--- src/rtl/if_fetch_unit_pkg.sv ---
// Shared RV32 pipeline constants: word width, canonical NOP, boot address and fetch FSM encoding.
package if_fetch_unit_pkg;

  localparam int XLEN = 32;

  localparam logic [XLEN-1:0] NOP_INSTR        = 32'h0000_0013;
  localparam logic [XLEN-1:0] DEFAULT_RESET_PC = 32'h0000_0000;
  localparam logic [XLEN-1:0] PC_STEP          = 32'd4;

  typedef enum logic {
    BOOT = 1'b0,
    RUN  = 1'b1
  } fetch_state_t;

  // Instruction addresses are word aligned; low bits of a redirect are dropped, never faulted.
  function automatic logic [XLEN-1:0] align_pc(input logic [XLEN-1:0] addr);
    return {addr[XLEN-1:2], 2'b00};
  endfunction

endpackage

--- src/rtl/if_fetch_unit.sv ---
// IF stage: drives imem address, pairs the returned word with its PC; one instruction per cycle,
// output valid one edge after the address is issued; stall re-reads the same word, redirect squashes one cycle.
module if_fetch_unit
  import if_fetch_unit_pkg::*;
#(
  parameter logic [XLEN-1:0] RESET_PC = DEFAULT_RESET_PC
) (
  input  logic            clk,
  input  logic            rst,
  output logic [XLEN-1:0] imem_pc,
  input  logic [XLEN-1:0] imem_instr,
  input  logic            stall,
  input  logic            branch_taken,
  input  logic [XLEN-1:0] branch_target,
  output logic [XLEN-1:0] if_pc,
  output logic [XLEN-1:0] if_instr,
  output logic            if_valid,
  output logic [XLEN-1:0] fetch_count
);

  fetch_state_t    state;
  logic [XLEN-1:0] req_pc;
  logic            resp_valid;

  // Next address presented to memory; branch beats stall so a stalled wrong-path word is dropped.
  always_comb begin
    imem_pc  = RESET_PC;
    if_valid = 1'b0;
    if (state == RUN) begin
      if_valid = resp_valid & ~branch_taken;
      if (branch_taken) begin
        imem_pc = align_pc(branch_target);
      end else if (stall) begin
        imem_pc = req_pc;
      end else begin
        imem_pc = req_pc + PC_STEP;
      end
    end
  end

  assign if_pc    = req_pc;
  assign if_instr = if_valid ? imem_instr : NOP_INSTR;

  always_ff @(posedge clk) begin
    if (rst) begin
      state       <= BOOT;
      req_pc      <= RESET_PC;
      resp_valid  <= 1'b0;
      fetch_count <= '0;
    end else begin
      case (state)
        BOOT: begin
          req_pc     <= RESET_PC;
          resp_valid <= 1'b1;
          state      <= RUN;
        end
        default: begin
          req_pc     <= imem_pc;
          resp_valid <= 1'b1;
        end
      endcase
      if (if_valid && !stall) begin
        fetch_count <= fetch_count + 32'd1;
      end
    end
  end

endmodule
--- config.mk ---
export PLATFORM = asap7
export DESIGN_NAME = if_fetch_unit
export DESIGN_NICKNAME = d
export VERILOG_FILES = /design/src/rtl/if_fetch_unit_pkg.sv /design/src/rtl/if_fetch_unit.sv
export SDC_FILE = /design/constraint.sdc
export NUM_CORES = 1
export LEC_CHECK = 0
export ABC_AREA = 1
export BUFFER_PORTS_ARGS = -buffer_cell BUFx2_ASAP7_75t_R
export CELL_PAD_IN_SITES_DETAIL_PLACEMENT = 0
export CELL_PAD_IN_SITES_GLOBAL_PLACEMENT = 1
export CORE_ASPECT_RATIO = 0.6
export CORE_MARGIN = 2.5
export CORE_UTILIZATION = 35
export CORNER = WC
export DETAILED_ROUTE_END_ITERATION = 8
export PLACE_DENSITY = 0.82
export SETUP_SLACK_MARGIN = 20.0
export SLEW_MARGIN = 20
export SYNTH_ARGS = -nofsm -noshare
export SYNTH_HDL_FRONTEND = slang
export SYNTH_SLANG_ARGS = --single-unit
--- constraint.sdc ---
# times in ps, capacitances in fF
create_clock -name clk -period 760 [get_ports clk]
set_clock_uncertainty 15 [all_clocks]
set_input_delay 0 -clock clk [delete_from_list [all_inputs] [get_ports clk]]
set_output_delay 0 -clock clk [all_outputs]
set_load 1 [all_outputs]
### Word level (Yosys, flattened, before mapping)

Index checks and enable logic that the tools add are counted.

| storage, ports and cells | value |
|---|---|
| bits in registers | 65 |
| output and inout bits | 129 |

| operators by class | value |
|---|---|
| bitwise operators | 3 |
| add/sub/neg operators | 2 |
| reduce and logical (&&, ||, !) cells | 3 |
| mux-type cells | 6 |

Operator list:

| operator | number |
|---|---|
| 32-bit two-way mux | 4 |
| 32-bit by 1-bit adder with 32-bit output, second input constant | 1 |
| 32-bit by 3-bit adder with 32-bit output, second input constant | 1 |
| 1-bit two-way mux | 2 |
| 1-bit inverter | 2 |
| 2-bit OR reduction | 1 |
| 1-bit AND | 1 |
| 1-bit logical AND | 1 |
| 1-bit zero test | 1 |

### Depth between registers and ports, before layout

Gate-level depths: netlist of run 1.

| depth | value |
|---|---|
| word-level depth | 4 |
| mapped depth | 9 |
| gate-level depth less buffers | 8 |

### Worst setup path after synthesis of run 1

No wires, ideal clock.

| timing path | value |
|---|---|
| path type | register to register |
| from | reg req_pc[2], in the netlist if_pc[2] |
| to | reg req_pc[16], in the netlist if_pc[16] |
| path slack | 348.2 ps |
| stages on the path, launching flop included | 9 |
| arrival | 369.0 ps |
| setup time | 27.8 ps |
| cell sequence | DFFHQNx1 NOR2x2 NAND2x2 NOR2x2 NAND2x2 NOR2x1 XOR2x2 AOI21x1 AND2x4 |

| between the ends | value |
|---|---|
| longest elaborated chain between the ends | 4 |

Ends and longest elaborated chain:

| item | line | source |
|---|---|---|
| from (decl) | if_fetch_unit.sv:22 | `logic [XLEN-1:0] req_pc;` |
| from (signal assigned) | if_fetch_unit.sv:58 | `req_pc <= imem_pc;` |
| 32-bit by 3-bit adder with 32-bit output | if_fetch_unit.sv:36 | `imem_pc = req_pc + PC_STEP;` |
| 32-bit two-way mux | if_fetch_unit.sv:33 | `end else if (stall) begin` |
| 32-bit two-way mux | if_fetch_unit.sv:31 | `if (branch_taken) begin` |
| 32-bit two-way mux | if_fetch_unit.sv:29 | `if (state == RUN) begin` |
| net imem_pc[16] | if_fetch_unit.sv:10 | `output logic [XLEN-1:0] imem_pc,` |

The timed path passes the listed nets, and every way through them passes these cells.
A chain may end at the register's enable or synchronous reset.

### Final worst setup path of run 1

| timing path | value |
|---|---|
| from | reg req_pc[9], in the netlist if_pc[9] |
| to | out imem_pc[31] |

| between the ends | value |
|---|---|
| longest elaborated chain between the ends | 4 |

Ends and longest elaborated chain:

| item | line |
|---|---|
| 32-bit by 3-bit adder with 32-bit output | if_fetch_unit.sv:36 |
| 32-bit two-way mux | if_fetch_unit.sv:33 |
| 32-bit two-way mux | if_fetch_unit.sv:31 |
| 32-bit two-way mux | if_fetch_unit.sv:29 |
| to (decl) | if_fetch_unit.sv:10 |

No other way between the ends.

==> impl_metrics.py, run 1 <==
metrics = {
    "global_routing": {
        "grtUsageTotal_pct": 6.835,
        "grt_pass1_vias": 5525,
        "overflow": 0,
        "grt_pass1_wl_mm": 3.061,
        "grt_max_degree": 39,
    },
    "die": {
        "dieArea_um2": 353.9,
        "die_h_um": 15.61,
        "die_x_um": 22.68,
        "initial_core_util_pct": 36.33,
        "fp-row-count": 38,
        "io-pin-count": 197,
        "core_um2": 180.6,
    },
    "finish": {
        "drive_gt1_share_pct": 49.76,
        "final_cell_mix": "BUFx2 (287), INVx1 (85), NOR2x1 (70)",
        "final_cell_count_no_fill": 920,
        "multi_input_area_um2": 40.59,
        "ff_latch_area_um2": 18.95,
        "final_nets": 907,
        "area_growth_pct": 35.66,
        "final_common_cell": "BUFx2",
        "fillers": 922,
        "n_antenna_cell": 0,
    },
    "yosys": {
        "netlist.area_leader.share_pct": 28.88,
        "ys_warn_count": 1,
        "ys_ff_latch": 65,
        "synth.distinct_cells": 30,
        "syn_avg_cell_area_um2": 0.1162,
        "syn-cell-area_um2": 65.63,
        "yosys.area.top_type": "DFFHQNx1",
        "yosysSeqAreaShare_pct": 28.88,
        "synthFlopType": "DFFHQNx1",
        "synthArstFlopShare_pct": 0,
        "synth_fp_nets": 633,
        "synthTopCellsByArea": "DFFHQNx1 (29%), NOR2x1 (9.3%), OAI21x1 (8.2%)",
        "syn_inst": 565,
    },
    "place": {
        "numPortBuffers": 194,
        "dp_hpwl_mm": 1.685,
        "dp_slack_ps": 286.5,
        "placedCellCount": 816,
        "routabilityCongestion": 0.5790,
    },
    "sta": {
        "fin_ws_ps": 207.2,
        "hold_viol": 0,
        "worst_pin_slew_ps": 205.6,
        "tns_ps": 0,
        "min_period_over_period_pct": 72.74,
        "fin_crit_ps": 552.8,
        "slew_headroom_pct": 35.74,
        "finalSetupViolCount": 0,
        "timing.fmax_mhz": 1809,
        "drv_slew": 0,
        "rsz0062_at_grt": "false",
    },
    "clock_network": {
        "clock_latency_ps": 93,
        "cts_inserted_buffers": 9,
        "clkTransAtPathRegs_ps": 34,
        "cts_setup_buffers": 0,
        "cts_root_buffer": "BUFx4",
        "htree_levels": 3,
        "cts_tree": "done",
        "clk_path_buf_depth": 2,
        "cts.sinks": 65,
    },
    "worst_setup_path": {
        "crit_required_ps": 745,
        "end_kind": "primary output",
        "r2r_slack_ps": 290,
        "worstSetupStartpoint": "if_pc[9]",
        "reg2reg_to": "fetch_count[26]",
        "start_kind": "flip-flop",
        "critical-path-max-stage-delay_ps": 111,
        "endpoint": "imem_pc[31]",
        "arrival_ps": 538,
        "cp_max_fo": 6,
        "cp_slowest_cell": "DFFHQNx1",
        "path_cells": "NOR2x1, NAND2x1, NOR2x1, NAND3x2, NOR2x1, AND2x2, OAI21x1, INVx1, BUFx2",
        "cpMostUsedCell": "NOR2x1",
        "r2r-start": "resp_valid",
        "crit_type": "reg -> out",
        "rr_worst_depth": 8,
    },
    "route": {
        "drc": 0,
        "drt-m2-wl_um": 774,
        "wl_per_cell_um": 2.228,
        "dr_wl_m4_um": 275,
        "via_count": 5815,
        "vias_per_cell": 6.321,
        "drt-total-wl_mm": 2.050,
        "drt_pass1_iterations": 3,
        "routed-wl-m3_um": 892,
        "drt_iter0_drc": 104,
        "ant_nets": 0,
    },
    "pwr": {
        "p_total_uw": 181.0,
        "ir_drop_v": 0.0007833,
        "p_leak_nw": 1157,
        "p_per_area_mw_per_mm2": 2033,
    },
    "flow_run": {
        "maxCapViolations": 0,
    },
    "min_path": {
        "hold_depth": 6,
        "hp-class": "in -> reg",
    },
    "status": {
        "status": "completed",
    },
}
-- worst min-delay path by stage --
stage	from	end	slack [ps]
after floorplan	imem_instr[0]	if_instr[0]	5
final	branch_target[16]	if_pc[16]	5
after CTS	branch_target[16]	if_pc[16]	1
after global routing	branch_target[16]	if_pc[16]	0.7
after global placement	branch_target[28]	if_pc[28]	41
after detailed placement	branch_target[28]	if_pc[28]	38
-- sequential cells by signal, summed over array words and instances (netlist names) --
name,flops
fetch_count,32
if_pc,32
resp_valid,1
-- metal layers --
| metal | track usage [%] | vias up | part of all wire [%] |
|---|---|---|---|
| M2 | 14.40 | 3021 | 38 |
| M4 | 4.093 | 107 | 13 |
| M7 | 0 | - | 0 |
| M3 | 12.83 | 369 | 44 |
| M5 | 2.126 | 0 | 5.2 |
| M6 | 0 | 0 | 0 |
| M1 | - | 2318 | - |
-- cells by family after synthesis --
| group | after synthesis | synth area share [%] |
|---|---|---|
| xor+xnor | 10 | 2.444 |
| buf+inv | 117 | 9.265 |
| simple gates | 256 | 39.55 |
| compound gates | 117 | 19.86 |
| flops | 65 | 28.88 |
-- repair_timing --
action | 4_1_cts | 5_1_grt
resized for setup | 0 | 0
endpoints found under the hold margin | 38 | 3
hold buffers | 83 | 3
-- area by class of cell --
cell class,count,area share (%)
Clock buffer,15,1.867
Timing Repair Buffer,288,24.04
Inverter,92,4.635
Multi-Input combinational cell,383,45.59
Tap cell,76,2.489
Sequential cell,65,21.29
Clock inverter,1,0.08189
-- synthesized netlist by cell type (5+ instances only) --
cell type,number
AND4x1,5
DFFHQNx1,65
XOR2x2,10
BUFx2,21
OA21x2,22
NOR2x1,70
NOR3x1,20
OR3x1,6
AO21x1,12
AOI21x1,33
NAND3x1,7
AND3x1,20
AND2x2,54
INVx1,88
OAI21x1,46
OR2x2,8
NAND2x1,51
-- where the power goes --
part           leakage [nW]  switching, mW  total [mW]  internal (mW)
logic                   962         0.0179      0.0388         0.0200
clock network          29.1         0.0289      0.0594         0.0305
registers               166        0.00176      0.0828         0.0809
-- through the flow --
stage / instance area [um2] / hold slack (ps) / utilization [%]
floorplan: 65.62 / 5.378 / -
global placement: 80.32 / 41.04 / 44.47
detailed placement: 80.61 / 38.02 / 44.63
CTS: 88.40 / 0.9761 / 48.94
global route: 89.03 / 0.7387 / 49.29
finish: 89.03 / 4.587 / 49.29
-- critical path: cells and delay by family, from the launching register on --
family | cells | cell delay, ps
simple gates | 6 | 256
flops | 1 | 111
buf+inv | 2 | 49
compound gates | 1 | 25
(Power assumes the default switching activity.)
==> run 2: changes to the inputs <==
- CORE_UTILIZATION: 35 -> 34
- PLACE_DENSITY: 0.82 -> 0.83
- clock period: 760 -> 464 ps (I/O delays scaled with it)
==> run 2 against run 1 <==
- the run now ends with setup timing unresolved
- largest power group unchanged
- hold slack worse by 3.7 ps
- final cell count up 5.9%
- clock-buffer cell count down 3
- critical path depth unchanged
- flip-flop and latch count unchanged
- design area up 6.7%
- non-clock buffer count up 52
- die area up 2.1%
- worst setup slack worse by 250 ps
- combinational power up 74%
- register-to-register slack worse by 270 ps
- power up 73%
==> impl_metrics.py, run 2 (synthesis results as in run 1) <==
metrics = {
    "die": {
        "core_um2": 188.2,
        "die_h_um": 15.76,
        "io-pin-count": 197,
        "fp-row-count": 39,
        "die_x_um": 22.94,
        "dieArea_um2": 361.5,
        "initial_core_util_pct": 34.87,
    },
    "pwr": {
        "p_per_area_mw_per_mm2": 3296,
        "p_leak_nw": 1301,
        "p_total_uw": 313.2,
        "ir_drop_v": 0.001139,
    },
    "status": {
        "status": "finished, violations left",
        "violations": "setup timing",
    },
    "finish": {
        "area_growth_pct": 44.79,
        "final_nets": 959,
        "final_common_cell": "BUFx2",
        "n_antenna_cell": 0,
        "final_cell_mix": "BUFx2 (294), INVx1 (84), DFFHQNx1 (65)",
        "design_area_um2": 95.02,
        "drive_gt1_share_pct": 54.58,
        "final_cell_count_no_fill": 974,
    },
    "sta": {
        "fin_ws_ps": -47.55,
        "worst_pin_slew_ps": 212.0,
        "min_period_over_period_pct": 110.2,
        "slew_headroom_pct": 33.76,
        "hold_viol": 0,
        "drv_slew": 0,
        "finalSetupViolCount": 26,
        "timing.fmax_mhz": 1955,
        "tns_ps": -848.8,
        "rsz0062_at_grt": "true",
        "fin_crit_ps": 511.6,
    },
    "place": {
        "placed_area_um2": 81.20,
        "routabilityCongestion": 0.5535,
        "placedCellCount": 826,
        "dp_hpwl_mm": 1.690,
        "numPortBuffers": 194,
    },
    "route": {
        "drt_pass1_iterations": 4,
        "drt_iter0_drc": 102,
        "dr_wl_m4_um": 315,
        "wl_per_cell_um": 2.188,
        "routed-wl-m3_um": 799,
        "drt-m2-wl_um": 929,
        "ant_nets": 0,
        "drc": 0,
        "drt-total-wl_mm": 2.131,
        "vias_per_cell": 6.121,
        "via_count": 5962,
    },
    "worst_setup_path": {
        "reg2reg_to": "if_pc[14]",
        "path_buf_inv": 2,
        "cp_slowest_cell": "DFFHQNx1",
        "arrival_ps": 497,
        "rr_worst_depth": 9,
        "cp_top_family": "simple AND/OR/NAND/NOR gates",
        "crit_type": "reg -> out",
        "crit_required_ps": 449,
        "cp_max_fo": 6,
        "r2r-start": "if_pc[11]",
        "critical-path-max-stage-delay_ps": 90,
        "path_cells": "NOR2x1, NAND2x2, NOR2x2, NAND2x2, BUFx2, OR3x1, AOI21x1, NOR2x1, BUFx3",
        "start_kind": "flip-flop",
        "end_kind": "primary output",
        "r2r_slack_ps": 16,
    },
    "clock_network": {
        "clkTransAtPathRegs_ps": 36,
        "cts_inserted_buffers": 9,
        "clock_latency_ps": 95,
        "htree_levels": 3,
        "clk_path_buf_depth": 2,
        "cts_tree": "done",
        "cts_root_buffer": "BUFx4",
        "cts.sinks": 65,
    },
    "min_path": {
        "hold_depth": 5,
        "hp-class": "in -> reg",
        "min_from": "stall",
        "min_to": "fetch_count[0]",
    },
    "global_routing": {
        "grt_max_degree": 39,
        "overflow": 0,
        "grt_pass1_vias": 5432,
        "grtUsageTotal_pct": 6.918,
        "grt_pass1_wl_mm": 3.135,
    },
    "flow_run": {
        "maxCapViolations": 0,
    },
}
-- run 2: repair_timing --
item / 4_1_cts / 5_1_grt
gates cloned: 0 / 0
hold endpoints to repair: 42 / 4
setup endpoints to repair: 61 / 42
setup buffers: 35 / 15
hold buffers: 79 / 4
resized for setup: 43 / 19
pin swaps: 27 / 13
-- run 2: routing by layer --
metal / vias up / GRT usage [%] / share of wire, %
M7: - / 0 / 0
M6: 0 / 0 / 0
M5: 0 / 1.963 / 4.1
M4: 83 / 4.846 / 15
M3: 389 / 11.10 / 37
M2: 3069 / 16.22 / 44
M1: 2421 / - / -
-- run 2: where the power goes --
group | internal [mW] | switching, mW
registers | 0.132 | 0.00220
logic | 0.0354 | 0.0310
clock network | 0.0581 | 0.0530
-- run 2: final cells by class --
type	instances	area, um2
inverter	92	4.141
timing repair buffer	340	25.86
clock buffer	12	1.677
multi-input combinational	383	41.74
fill	1036	93.20
sequential	65	18.95
tap	78	2.274
clock inverter	4	0.3645
-- run 2: worst max path at each step --
stage,start,endpoint,slack [ps],depth (start not counted)
2_1_floorplan,if_pc[2],if_pc[16],52,8
3_3_place_gp,if_pc[2],imem_pc[21],34,9
3_5_place_dp,if_pc[2],imem_pc[21],27,9
4_1_cts,if_pc[4],imem_pc[19],-47,9
5_1_grt,if_pc[4],imem_pc[19],-73,9
6_report,if_pc[4],imem_pc[19],-48,9
-- run 2: worst min-delay path, cell delays in order --
cell	delay, ps
BUFx2	34
INVx2	26
NAND2x1	35
NAND2x1	15
AND3x1	21
-- run 2: through the flow --
step                utilization (%)  worst slack, ps  hold slack, ps
floorplan                         -            52.20           5.378
global placement              43.14            34.34           39.83
detailed placement            43.14            27.49           40.27
CTS                           49.46           -47.41           1.010
global route                  50.48           -72.76           1.374
finish                        50.48           -47.55          0.9015
==> run 3: changes to the inputs <==
- ABC_AREA: 1 -> 0
- CORE_UTILIZATION: 34 -> 33
- GPL_ROUTABILITY_DRIVEN: default -> 0
==> run 3 against run 2 <==
- the flow still finishes with violations (setup timing)
- hold slack better by 3.2 ps
- global-route usage up 0.66 points
- largest power group unchanged
- die area down 4.9%
- sequential power about the same
- critical path depth down 3
- power down 0.45%
- synthesized cell count down 10%
- via count up 0.50%
==> impl_metrics.py, run 3 <==
metrics = {
    "status": {
        "status": "finished, violations left",
        "violations": "setup timing",
    },
    "sta": {
        "slew_headroom_pct": 37.48,
        "timing.fmax_mhz": 1791,
        "finalSetupViolCount": 30,
        "worst_pin_slew_ps": 200.1,
        "min_period_over_period_pct": 120.3,
        "drv_slew": 0,
        "rsz0062_at_grt": "true",
        "fin_crit_ps": 558.2,
        "fin_ws_ps": -94.24,
        "hold_viol": 0,
        "fin_hold_ws_ps": 4.132,
    },
    "worst_setup_path": {
        "end_kind": "primary output",
        "arrival_ps": 543,
        "path_cells": "OR5x1, OR5x1, OA211x2, AOI21x1, OA211x2, BUFx3",
        "cp_slowest_cell": "OR5x1",
        "cp_max_fo": 6,
        "critical-path-max-stage-delay_ps": 104,
        "cp_top_family": "simple AND/OR/NAND/NOR gates",
        "start_kind": "flip-flop",
        "crit_type": "reg -> out",
        "crit_required_ps": 449,
        "path_buf_inv": 1,
    },
    "route": {
        "drt-m2-wl_um": 896,
        "drc": 0,
        "drt_iter0_drc": 117,
        "vias_per_cell": 6.556,
        "drt_pass1_iterations": 4,
        "dr_wl_m4_um": 312,
        "wl_per_cell_um": 2.464,
        "drt-total-wl_mm": 2.252,
        "via_count": 5992,
        "ant_nets": 0,
        "routed-wl-m3_um": 919,
    },
    "pwr": {
        "seqPwrFrac_pct": 43.2,
        "p_per_area_mw_per_mm2": 3522,
        "p_int_uw": 232.7,
        "switching_power_uw": 77.75,
        "clkPwrFrac_pct": 37.0,
        "p_total_uw": 311.8,
        "ir_drop_v": 0.001224,
        "p_leak_nw": 1318,
        "sw_frac_of_total_pct": 24.94,
        "combPwrFrac_pct": 19.8,
    },
    "place": {
        "dp_slack_ps": -12.03,
        "numPortBuffers": 194,
        "placed_area_um2": 76.63,
        "dp_hpwl_mm": 1.786,
    },
    "yosys": {
        "syn-cell-area_um2": 59.41,
        "synthArstFlopShare_pct": 0,
        "ys_warn_count": 1,
        "syn_inst": 507,
        "netlist.area_leader.share_pct": 31.90,
        "syn_avg_cell_area_um2": 0.1172,
        "synthTopCellsByArea": "DFFHQNx1 (32%), AND2x2 (7.7%), OR3x1 (5.4%)",
        "yosysSeqAreaShare_pct": 31.90,
        "yosysMostFrequentCell": "INVx1",
        "ys_top_cells_by_count": "INVx1 (72), DFFHQNx1 (65), AND2x2 (52)",
        "synthFlopType": "DFFHQNx1",
        "synth_fp_nets": 575,
        "ys_ff_latch": 65,
        "yosys.area.top_type": "DFFHQNx1",
        "synth.distinct_cells": 32,
    },
    "finish": {
        "drive_gt1_share_pct": 60.36,
        "final_common_cell": "BUFx2",
        "fillers": 887,
        "final_util_pct": 51.28,
        "final_cell_mix": "BUFx2 (304), INVx1 (70), DFFHQNx1 (65)",
        "area_growth_pct": 49.01,
        "multi_input_area_um2": 33.75,
        "design_area_um2": 88.53,
        "ff_latch_area_um2": 18.95,
        "final_nets": 903,
        "n_antenna_cell": 0,
    },
    "clock_network": {
        "clock_latency_ps": 93,
        "cts.sinks": 65,
        "cts_root_buffer": "BUFx4",
        "clkTransAtPathRegs_ps": 34,
        "cts_tree": "done",
        "cts_inserted_buffers": 9,
        "htree_levels": 3,
        "clk_path_buf_depth": 2,
    },
    "global_routing": {
        "grt_pass1_wl_mm": 3.274,
        "grtUsageTotal_pct": 7.573,
        "grt_max_degree": 49,
        "grt_pass1_vias": 5598,
        "overflow": 0,
    },
    "die": {
        "dieArea_um2": 343.6,
        "die_h_um": 15.39,
        "io-pin-count": 197,
        "fp-row-count": 37,
        "initial_core_util_pct": 34.42,
        "core_um2": 172.6,
        "die_x_um": 22.32,
    },
    "min_path": {
        "hp-class": "in -> reg",
    },
    "flow_run": {
        "maxCapViolations": 0,
    },
}
run 3: cell types whose count changed after synthesis, moves of 20 or more:
cell / delta
AOI21x1: -25
NAND2x1: -23
NOR2x1: -44
OAI21x1: -34
OR3x1: +31
OR4x1: +20
run 3: routing by layer:
layer / share of wire (%) / global-route usage, % / vias to the layer above
M3: 41 / 13.22 / 434
M1: - / - / 2329
M7: 0 / 0 / -
M5: 5.5 / 2.720 / 0
M6: 0 / 0 / 0
M2: 40 / 16.93 / 3130
M4: 14 / 4.388 / 99
run 3: layout make-up:
| class | instances | share of cell area [%] |
|---|---|---|
| Multi-Input combinational cell | 323 | 38.13 |
| Timing Repair Buffer | 364 | 31.98 |
| Clock buffer | 14 | 2.256 |
| Sequential cell | 65 | 21.41 |
| Tap cell | 74 | 2.437 |
| Inverter | 72 | 3.623 |
| Clock inverter | 2 | 0.1647 |
run 3: path summary, 6_finish.rpt:
path | start | to | slack (ps) | cells after the start
setup / recovery | if_pc[15] | imem_pc[31] | -94 | 6
hold / removal | branch_target[28] | if_pc[28] | 4 | 5
setup reg to reg | if_pc[5] | if_pc[26] | -7 | 8
hold reg to reg | fetch_count[24] | fetch_count[24] | 70 | 1
run 3: power by group through the flow:
stage               sequential, mW  combinational, mW  clock (mW)
floorplan                    0.140             0.0296           0
global placement             0.140             0.0498           0
detailed placement           0.140             0.0502           0
CTS                          0.134             0.0610       0.116
global route                 0.135             0.0653       0.121
finish                       0.135             0.0618       0.115
run 3: what timing repair did:
action,4_1_cts,5_1_grt
setup buffers,23,16
endpoints found under the hold margin,47,4
hold buffers,66,4
gates cloned,2,0
pin swaps,37,48
gates resized for setup,63,16
endpoints found under the setup margin,77,88
run 3: cell families (layout without fill, tap and decap cells):
| family | after synthesis | in the layout | share of synthesized area, % |
|---|---|---|---|
| buffers and inverters | 119 | 452 | 12.05 |
| xor gates and xnor gates | 13 | 13 | 3.583 |
| and+or+nand+nor | 227 | 227 | 35.17 |
| DFF | 65 | 65 | 31.90 |
| AOI/OAI and AO/OA | 83 | 83 | 17.30 |
run 3: worst register-to-register path, stage by stage (launching register included):
cell      delay, ps
DFFHQNx1         88
OR5x1            84
OR3x1            64
BUFx6f           43
BUFx6f           31
OA21x2           37
OA31x2           41
BUFx3            30
NOR2x1           17
run 3: metrics by stage:
stage / std cells / setup TNS [ps]
4_1_cts: 897 / -1686
3_5_place_dp: 790 / -23.60
2_1_floorplan: 507 / -105.5
3_3_place_gp: 790 / -2.980
5_1_grt: 914 / -2209
6_report: 914 / -1643
